<file path="config.mk">
export PLATFORM = asap7
export DESIGN_NAME = fetch_prefetch_queue
export DESIGN_NICKNAME = d
export VERILOG_FILES = /design/src/rtl/fetch_prefetch_queue.sv
export SDC_FILE = /design/constraint.sdc
export NUM_CORES = 1
export LEC_CHECK = 0
export ABC_AREA = 1
export BUFFER_PORTS_ARGS = -buffer_cell BUFx3_ASAP7_75t_R
export CORE_ASPECT_RATIO = 1.1
export CORE_MARGIN = 2
export CORE_UTILIZATION = 49
export CORNER = WC
export DETAILED_ROUTE_END_ITERATION = 8
export HOLD_SLACK_MARGIN = 8.0
export PLACE_DENSITY = 0.72
export SETUP_SLACK_MARGIN = 10.0
export SYNTH_ARGS = -nofsm -noshare
export SYNTH_HDL_FRONTEND = slang
export SYNTH_SLANG_ARGS = --single-unit
</file>
<file path="constraint.sdc">
# times in ps, capacitances in fF
create_clock -name clk -period 776 [get_ports clk]
set_input_delay 77.6 -clock clk [delete_from_list [all_inputs] [get_ports clk]]
set_output_delay 77.6 -clock clk [all_outputs]
set_load 0.5 [all_outputs]
</file>
<file path="src/rtl/fetch_prefetch_queue.sv">
// Instruction fetch front end: issues PC-ordered imem requests and buffers returned
// instructions in an in-order show-ahead queue feeding decode.
module fetch_prefetch_queue #(
  parameter int                ADDR_W     = 32,
  parameter int                DATA_W     = 32,
  parameter int                DEPTH      = 4,
  parameter int                MAX_OUTST  = 2,
  parameter logic [ADDR_W-1:0] RESET_PC   = 32'h0000_0000,
  parameter logic [ADDR_W-1:0] EXC_VECTOR = 32'h8000_0180,
  parameter int                PC_STEP    = 4
) (
  input  logic                       clk,
  input  logic                       rst,
  input  logic                       hold_pc,
  input  logic                       hold_if,
  input  logic                       br,
  input  logic [ADDR_W-1:0]          pc_branch,
  input  logic                       except,
  output logic                       imem_req,
  output logic [ADDR_W-1:0]          imem_addr,
  input  logic                       imem_valid,
  input  logic [DATA_W-1:0]          imem_data,
  output logic [ADDR_W-1:0]          pc_out,
  output logic [DATA_W-1:0]          inst_out,
  output logic                       inst_valid,
  output logic [$clog2(DEPTH):0]     q_count
);

  localparam int PW = $clog2(DEPTH);
  localparam int CW = PW + 1;
  localparam int TW = (MAX_OUTST > 1) ? $clog2(MAX_OUTST) : 1;

  typedef struct packed {
    logic [ADDR_W-1:0] pc;
    logic [DATA_W-1:0] inst;
  } entry_t;

  entry_t            q_mem   [DEPTH];
  logic [ADDR_W-1:0] tag_mem [MAX_OUTST];

  logic [ADDR_W-1:0] pc, last_pc, target;
  logic [PW-1:0]     rd_ptr, wr_ptr;
  logic [TW-1:0]     tag_wr, tag_rd;
  logic [CW-1:0]     count, outst, discard;
  logic [CW:0]       slots;
  logic              redirect, push, pop;

  function automatic logic [TW-1:0] tag_inc(input logic [TW-1:0] p);
    return (p == TW'(MAX_OUTST - 1)) ? '0 : p + TW'(1);
  endfunction

  assign redirect = br | except;
  assign target   = except ? EXC_VECTOR : pc_branch;

  // Queue slots are reserved at issue time, so responses never need back-pressure.
  assign slots    = {1'b0, count} + {1'b0, outst};
  assign imem_req = !rst && !redirect && !hold_pc &&
                    (outst < CW'(MAX_OUTST)) && (slots < (CW+1)'(DEPTH));
  assign imem_addr = pc;

  assign inst_valid = (count != '0);
  assign push       = imem_valid && (discard == '0) && !redirect;
  assign pop        = inst_valid && !hold_if && !redirect;

  assign pc_out   = inst_valid ? q_mem[rd_ptr].pc : last_pc;
  assign inst_out = inst_valid ? q_mem[rd_ptr].inst : '0;
  assign q_count  = count;

  always_ff @(posedge clk or posedge rst) begin
    if (rst) begin
      pc      <= RESET_PC;
      last_pc <= '0;
      outst   <= '0;
      discard <= '0;
      count   <= '0;
      rd_ptr  <= '0;
      wr_ptr  <= '0;
      tag_wr  <= '0;
      tag_rd  <= '0;
    end else begin
      outst <= outst + CW'(imem_req) - CW'(imem_valid);
      if (imem_req)   tag_wr  <= tag_inc(tag_wr);
      if (imem_valid) tag_rd  <= tag_inc(tag_rd);
      if (pop)        last_pc <= q_mem[rd_ptr].pc;
      if (redirect) begin
        // Everything still in flight belongs to the old path; drop it on return.
        pc      <= target;
        discard <= outst - CW'(imem_valid);
        count   <= '0;
        rd_ptr  <= wr_ptr;
      end else begin
        if (imem_req) pc <= pc + ADDR_W'(PC_STEP);
        if (imem_valid && (discard != '0)) discard <= discard - CW'(1);
        if (push) wr_ptr <= wr_ptr + PW'(1);
        if (pop)  rd_ptr <= rd_ptr + PW'(1);
        count <= count + CW'(push) - CW'(pop);
      end
    end
  end

  always_ff @(posedge clk) begin
    if (imem_req) tag_mem[tag_wr] <= pc;
    if (push)     q_mem[wr_ptr]   <= '{pc: tag_mem[tag_rd], inst: imem_data};
  end

  a_no_spurious_rsp: assert property (@(posedge clk) disable iff (rst) imem_valid |-> (outst != '0));
  a_count_bound:     assert property (@(posedge clk) disable iff (rst) count <= CW'(DEPTH));
  a_outst_bound:     assert property (@(posedge clk) disable iff (rst) outst <= CW'(MAX_OUTST));

endmodule

</file>
### After elaboration in Yosys (flattened, before gate mapping)

Memories as Yosys holds them, arrays and structs flattened.
Cells that the tools add are included.

* add/sub/neg operators: 12
* multiply operators: 0
* div/mod/pow operators: 0
* $lt $le $gt $ge: 2
* equal/unequal tests: 0
* shifts and indexed selects: 0
* multiplexer cells: 16
* bitwise operators: 2
* reductions and logical operators: 20

Operators by type and width (count)
* two-way mux 32 bit: 5
* adder 32 x 3 -> 32 bit, second input constant: 1
* logical AND 1 bit: 9
* two-way mux 3 bit: 3
* subtractor 3 x 1 -> 3 bit: 3
* adder 3 x 1 -> 3 bit: 2
* two-way mux 1 bit: 6
* nonzero test 2 bit: 3
* nonzero test 3 bit: 2
* adder 2 x 1 -> 2 bit, second input constant: 2
* adder 3 x 3 -> 4 bit: 1
* zero test 1 bit: 4
* less-than comparator 4 x 3 -> 1 bit, second input constant: 1
* two-way mux 2 bit: 2
* zero test 3 bit: 1
* less-than comparator 3 x 2 -> 1 bit, second input constant: 1
* subtractor 3 x 1 -> 3 bit, second input constant: 1
* adder 1 bit, second input constant: 2
* AND reduction 2 bit: 1
* inverter 1 bit: 1
* bitwise OR 1 bit: 1

* register bits after elaboration: 79
* latch bits: 0
* bits in writable memories: 320
* ROM bits: 0
* logic and storage cells: 63
* memories: 2

Memories
* q_mem: depth 4, bits a word 64, rd ports 1, clocked after Yosys merged registers in 0, write ports 1, RTL line 38 `entry_t q_mem [DEPTH];`
* tag_mem: depth 2, bits a word 32, rd ports 1, clocked after Yosys merged registers in 0, write ports 1, RTL line 39 `logic [ADDR_W-1:0] tag_mem [MAX_OUTST];`

### Depth between registers and ports, before layout

Gate-level depths: netlist of the first run.

* word-level depth: 8
* gate-level depth with buffers: 10

### Worst setup path after synthesis of the first run

Ideal clock, no wire load.

* path type: input to register
* from: input rst
* to: register outst[2]
* setup time: 34.6 ps
* arrival: 849.4 ps
* data required time: 741.4 ps
* path slack: -108.0 ps
* stages on the path: 9
* cells stage by stage: INVx1 -> AND4x1 -> NAND2x1 -> NOR2x2 -> BUFx3 -> INVx1 -> NOR2x1 -> FAx1 -> XOR2x2

* cells in the longest elaborated chain, start to end: 7

RTL lines
* start: declaration: RTL line 13 `input logic rst,`
* zero test 1 bit (no line)
* logical AND 1 bit (3 in a row): RTL line 57 `assign imem_req = !rst && !redirect && !hold_pc &&`
* logical AND 1 bit: RTL line 58 `(outst < CW'(MAX_OUTST)) && (slots < (CW+1)'(DEPTH));`
* net imem_req: RTL line 19 `output logic imem_req,`
* adder 3 x 1 -> 3 bit: RTL line 81 `outst <= outst + CW'(imem_req) - CW'(imem_valid);`
* subtractor 3 x 1 -> 3 bit: RTL line 81
* end signal: assignment: RTL line 81
* end: declaration: RTL line 44 `logic [CW-1:0] count, outst, discard;`

The timed path passes the listed nets, and every way through them passes these cells.
A chain may end at the register's enable or synchronous reset.

### Final worst setup path of the first run

* from: register rd_ptr[1]
* to: output pc_out[4]

* cells in the longest elaborated chain, start to end: 2

RTL lines
* start: declaration: RTL line 42 `logic [PW-1:0] rd_ptr, wr_ptr;`
* start signal: assignment: RTL line 90 `rd_ptr <= wr_ptr;`
* start signal: assignment: RTL line 95 `if (pop) rd_ptr <= rd_ptr + PW'(1);`
* memory (4 x 64 bit)
* two-way mux 32 bit: RTL line 65 `assign pc_out = inst_valid ? q_mem[rd_ptr].pc : last_pc;`
* end: declaration: RTL line 23 `output logic [ADDR_W-1:0] pc_out,`

No other way between the ends.

==> impl_metrics.tcl, run 1 <==
set metrics [dict create \
    outcome "completed" \
    netSwitchingFraction 0.309 \
    hold_class "in2reg" \
    tns_ps 0 \
    overflow 0 \
    drive_gt1_frac 0.209 \
    dp.cells 2449 \
    routed-wl-m3_mm 2.72 \
    gp_congestion 0.563 \
    cp_max_fo 53 \
    cts_max_path_buffers 3 \
    tightest_slew_ps 274 \
    pre_cts_ws_ps 141 \
    p_total_mw 2.01 \
    min_period_ps 734 \
    cts_max_level 1 \
    post-cts-setup-buffer-count 0 \
    p_leak_nw 3630 \
    arrival_ps 656 \
    min_period_over_period 0.946 \
    drt_iter0_markers 335 \
    cp_data_required_time_ps 698 \
    ant_nets 0 \
    cts_made_buffers 22 \
    nets 2482 \
    yosysWarnings 1 \
    hold_slack_ps 12.6 \
    setup_viol_count_final 0 \
    globalRouteTotalUtil 0.0867 \
    crit_path_end_kind "output pin" \
    fillers 2838 \
    max_freq_mhz 1360 \
    syn_to_final_growth_pct 12.2 \
    dpl_cell_area_um2 289 \
    grt_max_degree 130 \
    core_region_area_um2 553 \
    wl_m2_mm 2.31 \
    die_height_um 28.8 \
    synth.yosys.seq_area_share 0.449 \
    path_clk_slew_ps 26 \
    io_buffers 171 \
    wire_per_inst_um 2.18 \
    die_area_um2 766 \
    ys_types 34 \
    firstDrtPassIters 4 \
    drv_slew 0 \
    row_count 91 \
    numClockSinks 399 \
    rr_endpoint "q_mem[0][7]" \
    synth_seq_cells 399 \
    hold_start "pc_branch[24]" \
    internal_power_mw 1.39 \
    cts_tree "done" \
    finalHoldViolCount 0 \
    cts_root_buffer "BUFx8" \
    critPathLaunchType "flip-flop" \
    finish.instance_area_um2 308 \
    instances_no_fill 2607 \
    n_antenna_cell 0 \
    dp_hpwl_mm 3.90 \
    grt_pass1_wl_mm 8.89 \
    syn-cell-area_um2 275 \
    p_seq_frac 0.442 \
    rsz0062_at_grt "false" \
    num_vias 18772 \
    drc 0 \
    synth_area_per_cell_um2 0.129 \
    start_util 0.497 \
    holdPathEnd "imem_addr[24]" \
    post_drt_via_cell_ratio 7.20 \
    clk_latency_ps 134 \
    p_switching_mw 0.621 \
    clock_skew_ps 15.3 \
    synth_cells 2127 \
    ios 172 \
    fin_ws_ps 42.2 \
    slew_headroom 0.144 \
    final_util 0.557 \
    path_class "reg2out" \
    dr_wl_m4_um 520 \
    ir_drop_v 0.00254 \
    crit-reg2reg-launch "discard[0]" \
    hold_depth 5 \
    grt_pass1_vias 16898 \
    reg2regPathDepth 7 \
    clkPwrFrac 0.181 \
    die_width_um 26.6 \
    combinationalPowerShare 0.377 \
    power_density_nw_per_um2 6520 \
    rrSetupSlack_ps 169 \
    cap_viol_max_count 0 \
    totalWireLength_mm 5.68 \
]
-- power by group through the flow --
stage / combinational (mW) / clock (mW) / sequential (mW)
finish: 0.759 / 0.364 / 0.889
detailed placement: 0.743 / 0 / 0.904
floorplan: 0.653 / 0 / 0.891
global route: 0.800 / 0.380 / 0.898
global placement: 0.736 / 0 / 0.902
CTS: 0.753 / 0.366 / 0.889
-- worst max path at each step --
stage / start / to / slack, ps / cells after the start
2_1_floorplan: rst / outst[2] / 127 / 9
3_3_place_gp: rd_ptr[1] / pc_out[2] / 145 / 8
3_5_place_dp: rd_ptr[1] / pc_out[2] / 141 / 8
4_1_cts: rd_ptr[1] / pc_out[0] / 59 / 7
5_1_grt: q_count[2] / pc_out[29] / 24 / 5
6_report: rd_ptr[1] / pc_out[4] / 42 / 9
-- cells by family (layout without fill, tap and decap cells) --
group / after synthesis / count (layout) / share of synthesized area
xor+xnor: 11 / 11 / 0.00642
fa+ha+maj: 2 / 2 / 0.00149
buf+inv: 284 / 504 / 0.0687
simple gates: 617 / 617 / 0.201
flops: 399 / 399 / 0.449
compound gates: 813 / 813 / 0.274
other cells: 1 / 79 / 0.000159
-- cells in the mapped netlist (all sizes together) --
library cell    n  area share
NOR3            3      0.0018
OA21           42       0.016
DFFHQN        320        0.34
XNOR2           3      0.0018
AO32            4      0.0017
FA              2      0.0015
AND2           65       0.021
NAND3           5      0.0029
INV           133       0.021
BUF           151       0.047
OAI21          16      0.0068
AOI21          72       0.031
AO21          667        0.21
OA22            1     0.00053
AOI211          3      0.0019
DFFASRHQN      79        0.11
TIEHI           1     0.00016
AOI22           3      0.0016
OR2             2     0.00064
AND4            3      0.0011
NAND2          77       0.025
AO22            3      0.0014
XOR2            8      0.0047
OAI22           2      0.0011
OR3             8      0.0025
AND3           15      0.0056
NOR2          439        0.14
-- cells in the final DEF, fill, tap and decap left out, drive strengths merged --
| cell | n |
|---|---|
| BUF | 366 |
| AO32 | 4 |
| AOI21 | 72 |
| NAND2 | 77 |
| AOI22 | 3 |
| OA22 | 1 |
| XOR2 | 8 |
| INV | 138 |
| XNOR2 | 3 |
| AOI211 | 3 |
| NOR2 | 439 |
| TIEHI | 79 |
| DFFHQN | 320 |
| AO21 | 667 |
| AND4 | 3 |
| OA21 | 42 |
| OAI21 | 16 |
| OR3 | 8 |
| NAND3 | 5 |
| AO22 | 3 |
| OR2 | 2 |
| DFFASRHQN | 79 |
| NOR3 | 3 |
| OAI22 | 2 |
| FA | 2 |
| AND3 | 15 |
| AND2 | 65 |
-- layer usage --
layer	vias to the layer above	global-route usage	part of all wire
M2	10228	0.216	0.41
M1	7461	-	-
M3	955	0.174	0.48
M6	0	0	0
M7	-	0	0
M5	0	0.0136	0.023
M4	128	0.0183	0.092
-- flip-flops by register name, summed over array words and instances (netlist names) --
| signal | flops |
|---|---|
| discard | 3 |
| tag_mem | 64 |
| imem_addr | 32 |
| rd_ptr | 2 |
| last_pc | 32 |
| q_mem | 256 |
| outst | 3 |
| tag_wr | 1 |
| q_count | 3 |
| tag_rd | 1 |
| wr_ptr | 2 |
-- worst max-delay path, cell delays in order, from the launching register on --
cell and delay [ps]:
DFFASRHQNx1 114, BUFx6f 58, BUFx24 54, BUFx16f 51, AO21x1 50, AO21x1 33, AND2x2 41, NOR2x1 18
AO21x1 33, BUFx3 27
-- layout make-up --
type | instances | area [um^2] | area share
tie cells | 79 | 3.46 | 0.0112
multi-input cells | 1443 | 133 | 0.430
clock inverters | 5 | 0.379 | 0.00123
clock buffers | 35 | 9.36 | 0.0304
repair buffers | 331 | 28.1 | 0.0910
inverters | 133 | 5.96 | 0.0193
flip-flops and latches | 399 | 123 | 0.400
well taps | 182 | 5.31 | 0.0172
-- what timing repair did --
| action | CTS | global route |
|---|---|---|
| hold buffers | 117 | 0 |
| setup endpoints to repair | 3 | 0 |
| hold endpoints to repair | 192 | 0 |
| resized for setup | 0 | 0 |
Note: power is estimated with default switching activity, not from simulation.
==> run 2: changes to the inputs <==
--- a/config.mk
+++ b/config.mk
@@ -5,14 +5,12 @@
 export SDC_FILE = /design/constraint.sdc
 export NUM_CORES = 1
 export LEC_CHECK = 0
-export ABC_AREA = 1
 export BUFFER_PORTS_ARGS = -buffer_cell BUFx3_ASAP7_75t_R
 export CORE_ASPECT_RATIO = 1.1
 export CORE_MARGIN = 2
 export CORE_UTILIZATION = 49
 export CORNER = WC
 export DETAILED_ROUTE_END_ITERATION = 8
-export HOLD_SLACK_MARGIN = 8.0
 export PLACE_DENSITY = 0.72
 export SETUP_SLACK_MARGIN = 10.0
 export SYNTH_ARGS = -nofsm -noshare
==> run 2 against run 1 <==
Against the previous run:
- clock skew down 1.1 ps
- non-clock buffer count down 48
- final area down 1.4%
- critical path type unchanged
- critical path depth down 3
- hold slack worse by 7.5 ps
==> impl_metrics.tcl, run 2 <==
set metrics [dict create \
    min_period_over_period 0.882 \
    largest_reg_flops 256 \
    grt_pass1_wl_mm 8.86 \
    clkPwrFrac 0.174 \
    slowest_stage "DFFASRHQNx1" \
    cp_max_fo 52 \
    ant_nets 0 \
    pre_cts_ws_ps 157 \
    clock_skew_ps 14.2 \
    overflow 0 \
    n_antenna_cell 0 \
    critPathLaunchType "flip-flop" \
    multi_input_area_um2 130 \
    tightest_slew_ps 260 \
    die_width_um 26.6 \
    power_density_nw_per_um2 6590 \
    dpl_cell_area_um2 289 \
    path_class "reg2out" \
    internal_power_mw 1.37 \
    gp_congestion 0.552 \
    hold_slack_ps 5.08 \
    path_clk_slew_ps 26 \
    cap_viol_max_count 0 \
    mostFrequentLayoutCell "DFFHQNx1" \
    drt_iter0_markers 422 \
    synth_cells 2111 \
    cts_max_path_buffers 3 \
    max_freq_mhz 1460 \
    grt_max_degree 87 \
    fin_ws_ps 91.7 \
    cts_made_buffers 23 \
    drv_slew 0 \
    finish.instance_area_um2 304 \
    synth.most_common_cell "DFFHQNx1" \
    synthArstFlopShare 0.198 \
    firstDrtPassIters 4 \
    globalRouteTotalUtil 0.0863 \
    outcome "completed" \
    hold_class "in2async" \
    routed-wl-m3_mm 2.49 \
    rsz0062_at_grt "false" \
    final-seq-area_um2 123 \
    synth_simple_gate_area_share 0.208 \
    grt_pass1_vias 16383 \
    syn-cell-area_um2 274 \
    ys_types 36 \
    row_count 91 \
    path_buf_inv 2 \
    ys.flop_type "DFFHQNx1" \
    io_buffers 171 \
    synth_seq_cells 399 \
    clk_latency_ps 133 \
    synth_area_per_cell_um2 0.130 \
    cts_tree "done" \
    drive_gt1_frac 0.302 \
    nets 2404 \
    wire_per_inst_um 2.25 \
    totalWireLength_mm 5.69 \
    wl_m2_mm 2.50 \
    netSwitchingFraction 0.314 \
    yosysWarnings 1 \
    dr_wl_m4_um 582 \
    cpLargestDelayFamily "buffers and inverters" \
    ir_drop_v 0.00233 \
    fillers 2799 \
    crit_path_end_kind "output pin" \
    ios 172 \
    die_height_um 28.8 \
    slew_headroom 0.189 \
    start_util 0.497 \
    core_region_area_um2 552 \
    drc 0 \
    slowest_delay_ps 115 \
    finalHoldViolCount 0 \
    arrival_ps 607 \
    p_switching_mw 0.629 \
    die_area_um2 765 \
    synth_comb_area_leader "compound AO/OA/AOI/OAI gates" \
    biggestRegsByFlops "q_mem (256), tag_mem (64)" \
    setup_viol_count_final 0 \
    post_drt_via_cell_ratio 7.41 \
    cts_root_buffer "BUFx8" \
    worstPathCellList "BUFx3 -> OR2x2 -> OAI21x1 -> AO21x1 -> OA21x2 -> BUFx3" \
    path_common_cell "BUFx3" \
    p_leak_nw 3520 \
    cts_max_level 1 \
    synth.yosys.seq_area_share 0.449 \
    layout_common_cells "DFFHQNx1, AO21x1, NOR2x1" \
    synth-adder-area-share 0.00149 \
    synth_top_area_frac 0.340 \
    tns_ps 0 \
    regMostFlops "q_mem" \
    syn_to_final_growth_pct 10.9 \
    cp_data_required_time_ps 698 \
    combinationalPowerShare 0.384 \
    min_period_ps 684 \
    synth_largest_area_cell "DFFHQNx1" \
    p_seq_frac 0.442 \
    num_vias 18732 \
    yosys-top-cells-count "DFFHQNx1, AO21x1, NOR2x1" \
    ys_top_cells_by_area "DFFHQNx1, DFFASRHQNx1, AO21x1, NOR2x1, NAND2x1" \
    synth_xor_area_frac 0.0106 \
    dp_hpwl_mm 3.85 \
    synth_compound_area_frac 0.254 \
    numClockSinks 399 \
]
run 2: cell count changes after synthesis, moves of 20 or more:
cell,previous run,this run
AOI21x1,72,4
BUFx6f,22,2
AND2x2,65,14
OR3x1,8,50
OR2x2,2,43
OA211x2,0,111
INVx1,131,186
NAND2x1,74,234
OAI21x1,16,37
OA21x2,42,195
NOR2x1,435,264
AO21x1,667,315
BUFx2,104,129
run 2: area by class of cell:
class | instances | area share
clock buffers | 32 | 0.0275
clock inverters | 8 | 0.00388
inverters | 186 | 0.0272
multi-input cells | 1359 | 0.428
flip-flops and latches | 399 | 0.405
well taps | 182 | 0.0175
tie cells | 79 | 0.0114
repair buffers | 283 | 0.0796
run 2: worst reg2reg max path, delay by kind of cell, from the launching register on:
kind | cells | stage delay (ps)
compound gates | 1 | 37
flops | 1 | 116
buf+inv | 1 | 114
simple gates | 4 | 303
run 2: worst paths after layout:
path | slack [ps] | from | endpoint | depth (start not counted)
setup / recovery | 92 | rd_ptr[0] | pc_out[20] | 6
hold / removal | 5 | rst | q_count[2] | 3
setup reg to reg | 193 | discard[0] | q_mem[1][44] | 6
hold reg to reg | 92 | imem_addr[15] | imem_addr[15] | 1
max in group asynchronous | 577 | rst | last_pc[19] | 4
min in group clk | 8 | imem_data[12] | q_mem[0][12] | 3
run 2: what timing repair did:
| item | 4_1_cts | 5_1_grt |
|---|---|---|
| hold buffers | 62 | 13 |
| setup buffers | 0 | 4 |
| resized for setup | 0 | 2 |
| setup endpoints to repair | 0 | 32 |
| hold endpoints to repair | 190 | 34 |
run 2: power groups by stage:
stage          registers [mW]  logic (mW)  clock network, mW
6_report                0.886       0.769              0.349
3_5_place_dp            0.904       0.757                  0
2_1_floorplan           0.889       0.661                  0
5_1_grt                 0.895       0.811              0.367
4_1_cts                 0.889       0.765              0.354
3_3_place_gp            0.901       0.752                  0
run 2: metal layers:
layer | global-route usage | vias up | share of wire
M7 | 0 | - | 0
M1 | - | 7321 | -
M3 | 0.157 | 1018 | 0.44
M4 | 0.0237 | 110 | 0.10
M2 | 0.231 | 10283 | 0.44
M5 | 0.0117 | 0 | 0.021
M6 | 0 | 0 | 0
run 2: kinds of logic (layout without fill, tap and decap cells):
logic type | Yosys count | in the layout
compound gates | 697 | 697
xor+xnor | 18 | 18
fa+ha+maj | 2 | 2
buf+inv | 352 | 509
flops | 399 | 399
other cells | 1 | 79
simple gates | 642 | 642
run 2: through the flow:
step	std cells	utilization	power (mW)
after floorplan	2189	-	1.55
after global placement	2409	0.523	1.65
after detailed placement	2409	0.523	1.66
after CTS	2511	0.549	2.01
after global routing	2528	0.551	2.07
final	2528	0.551	2.00
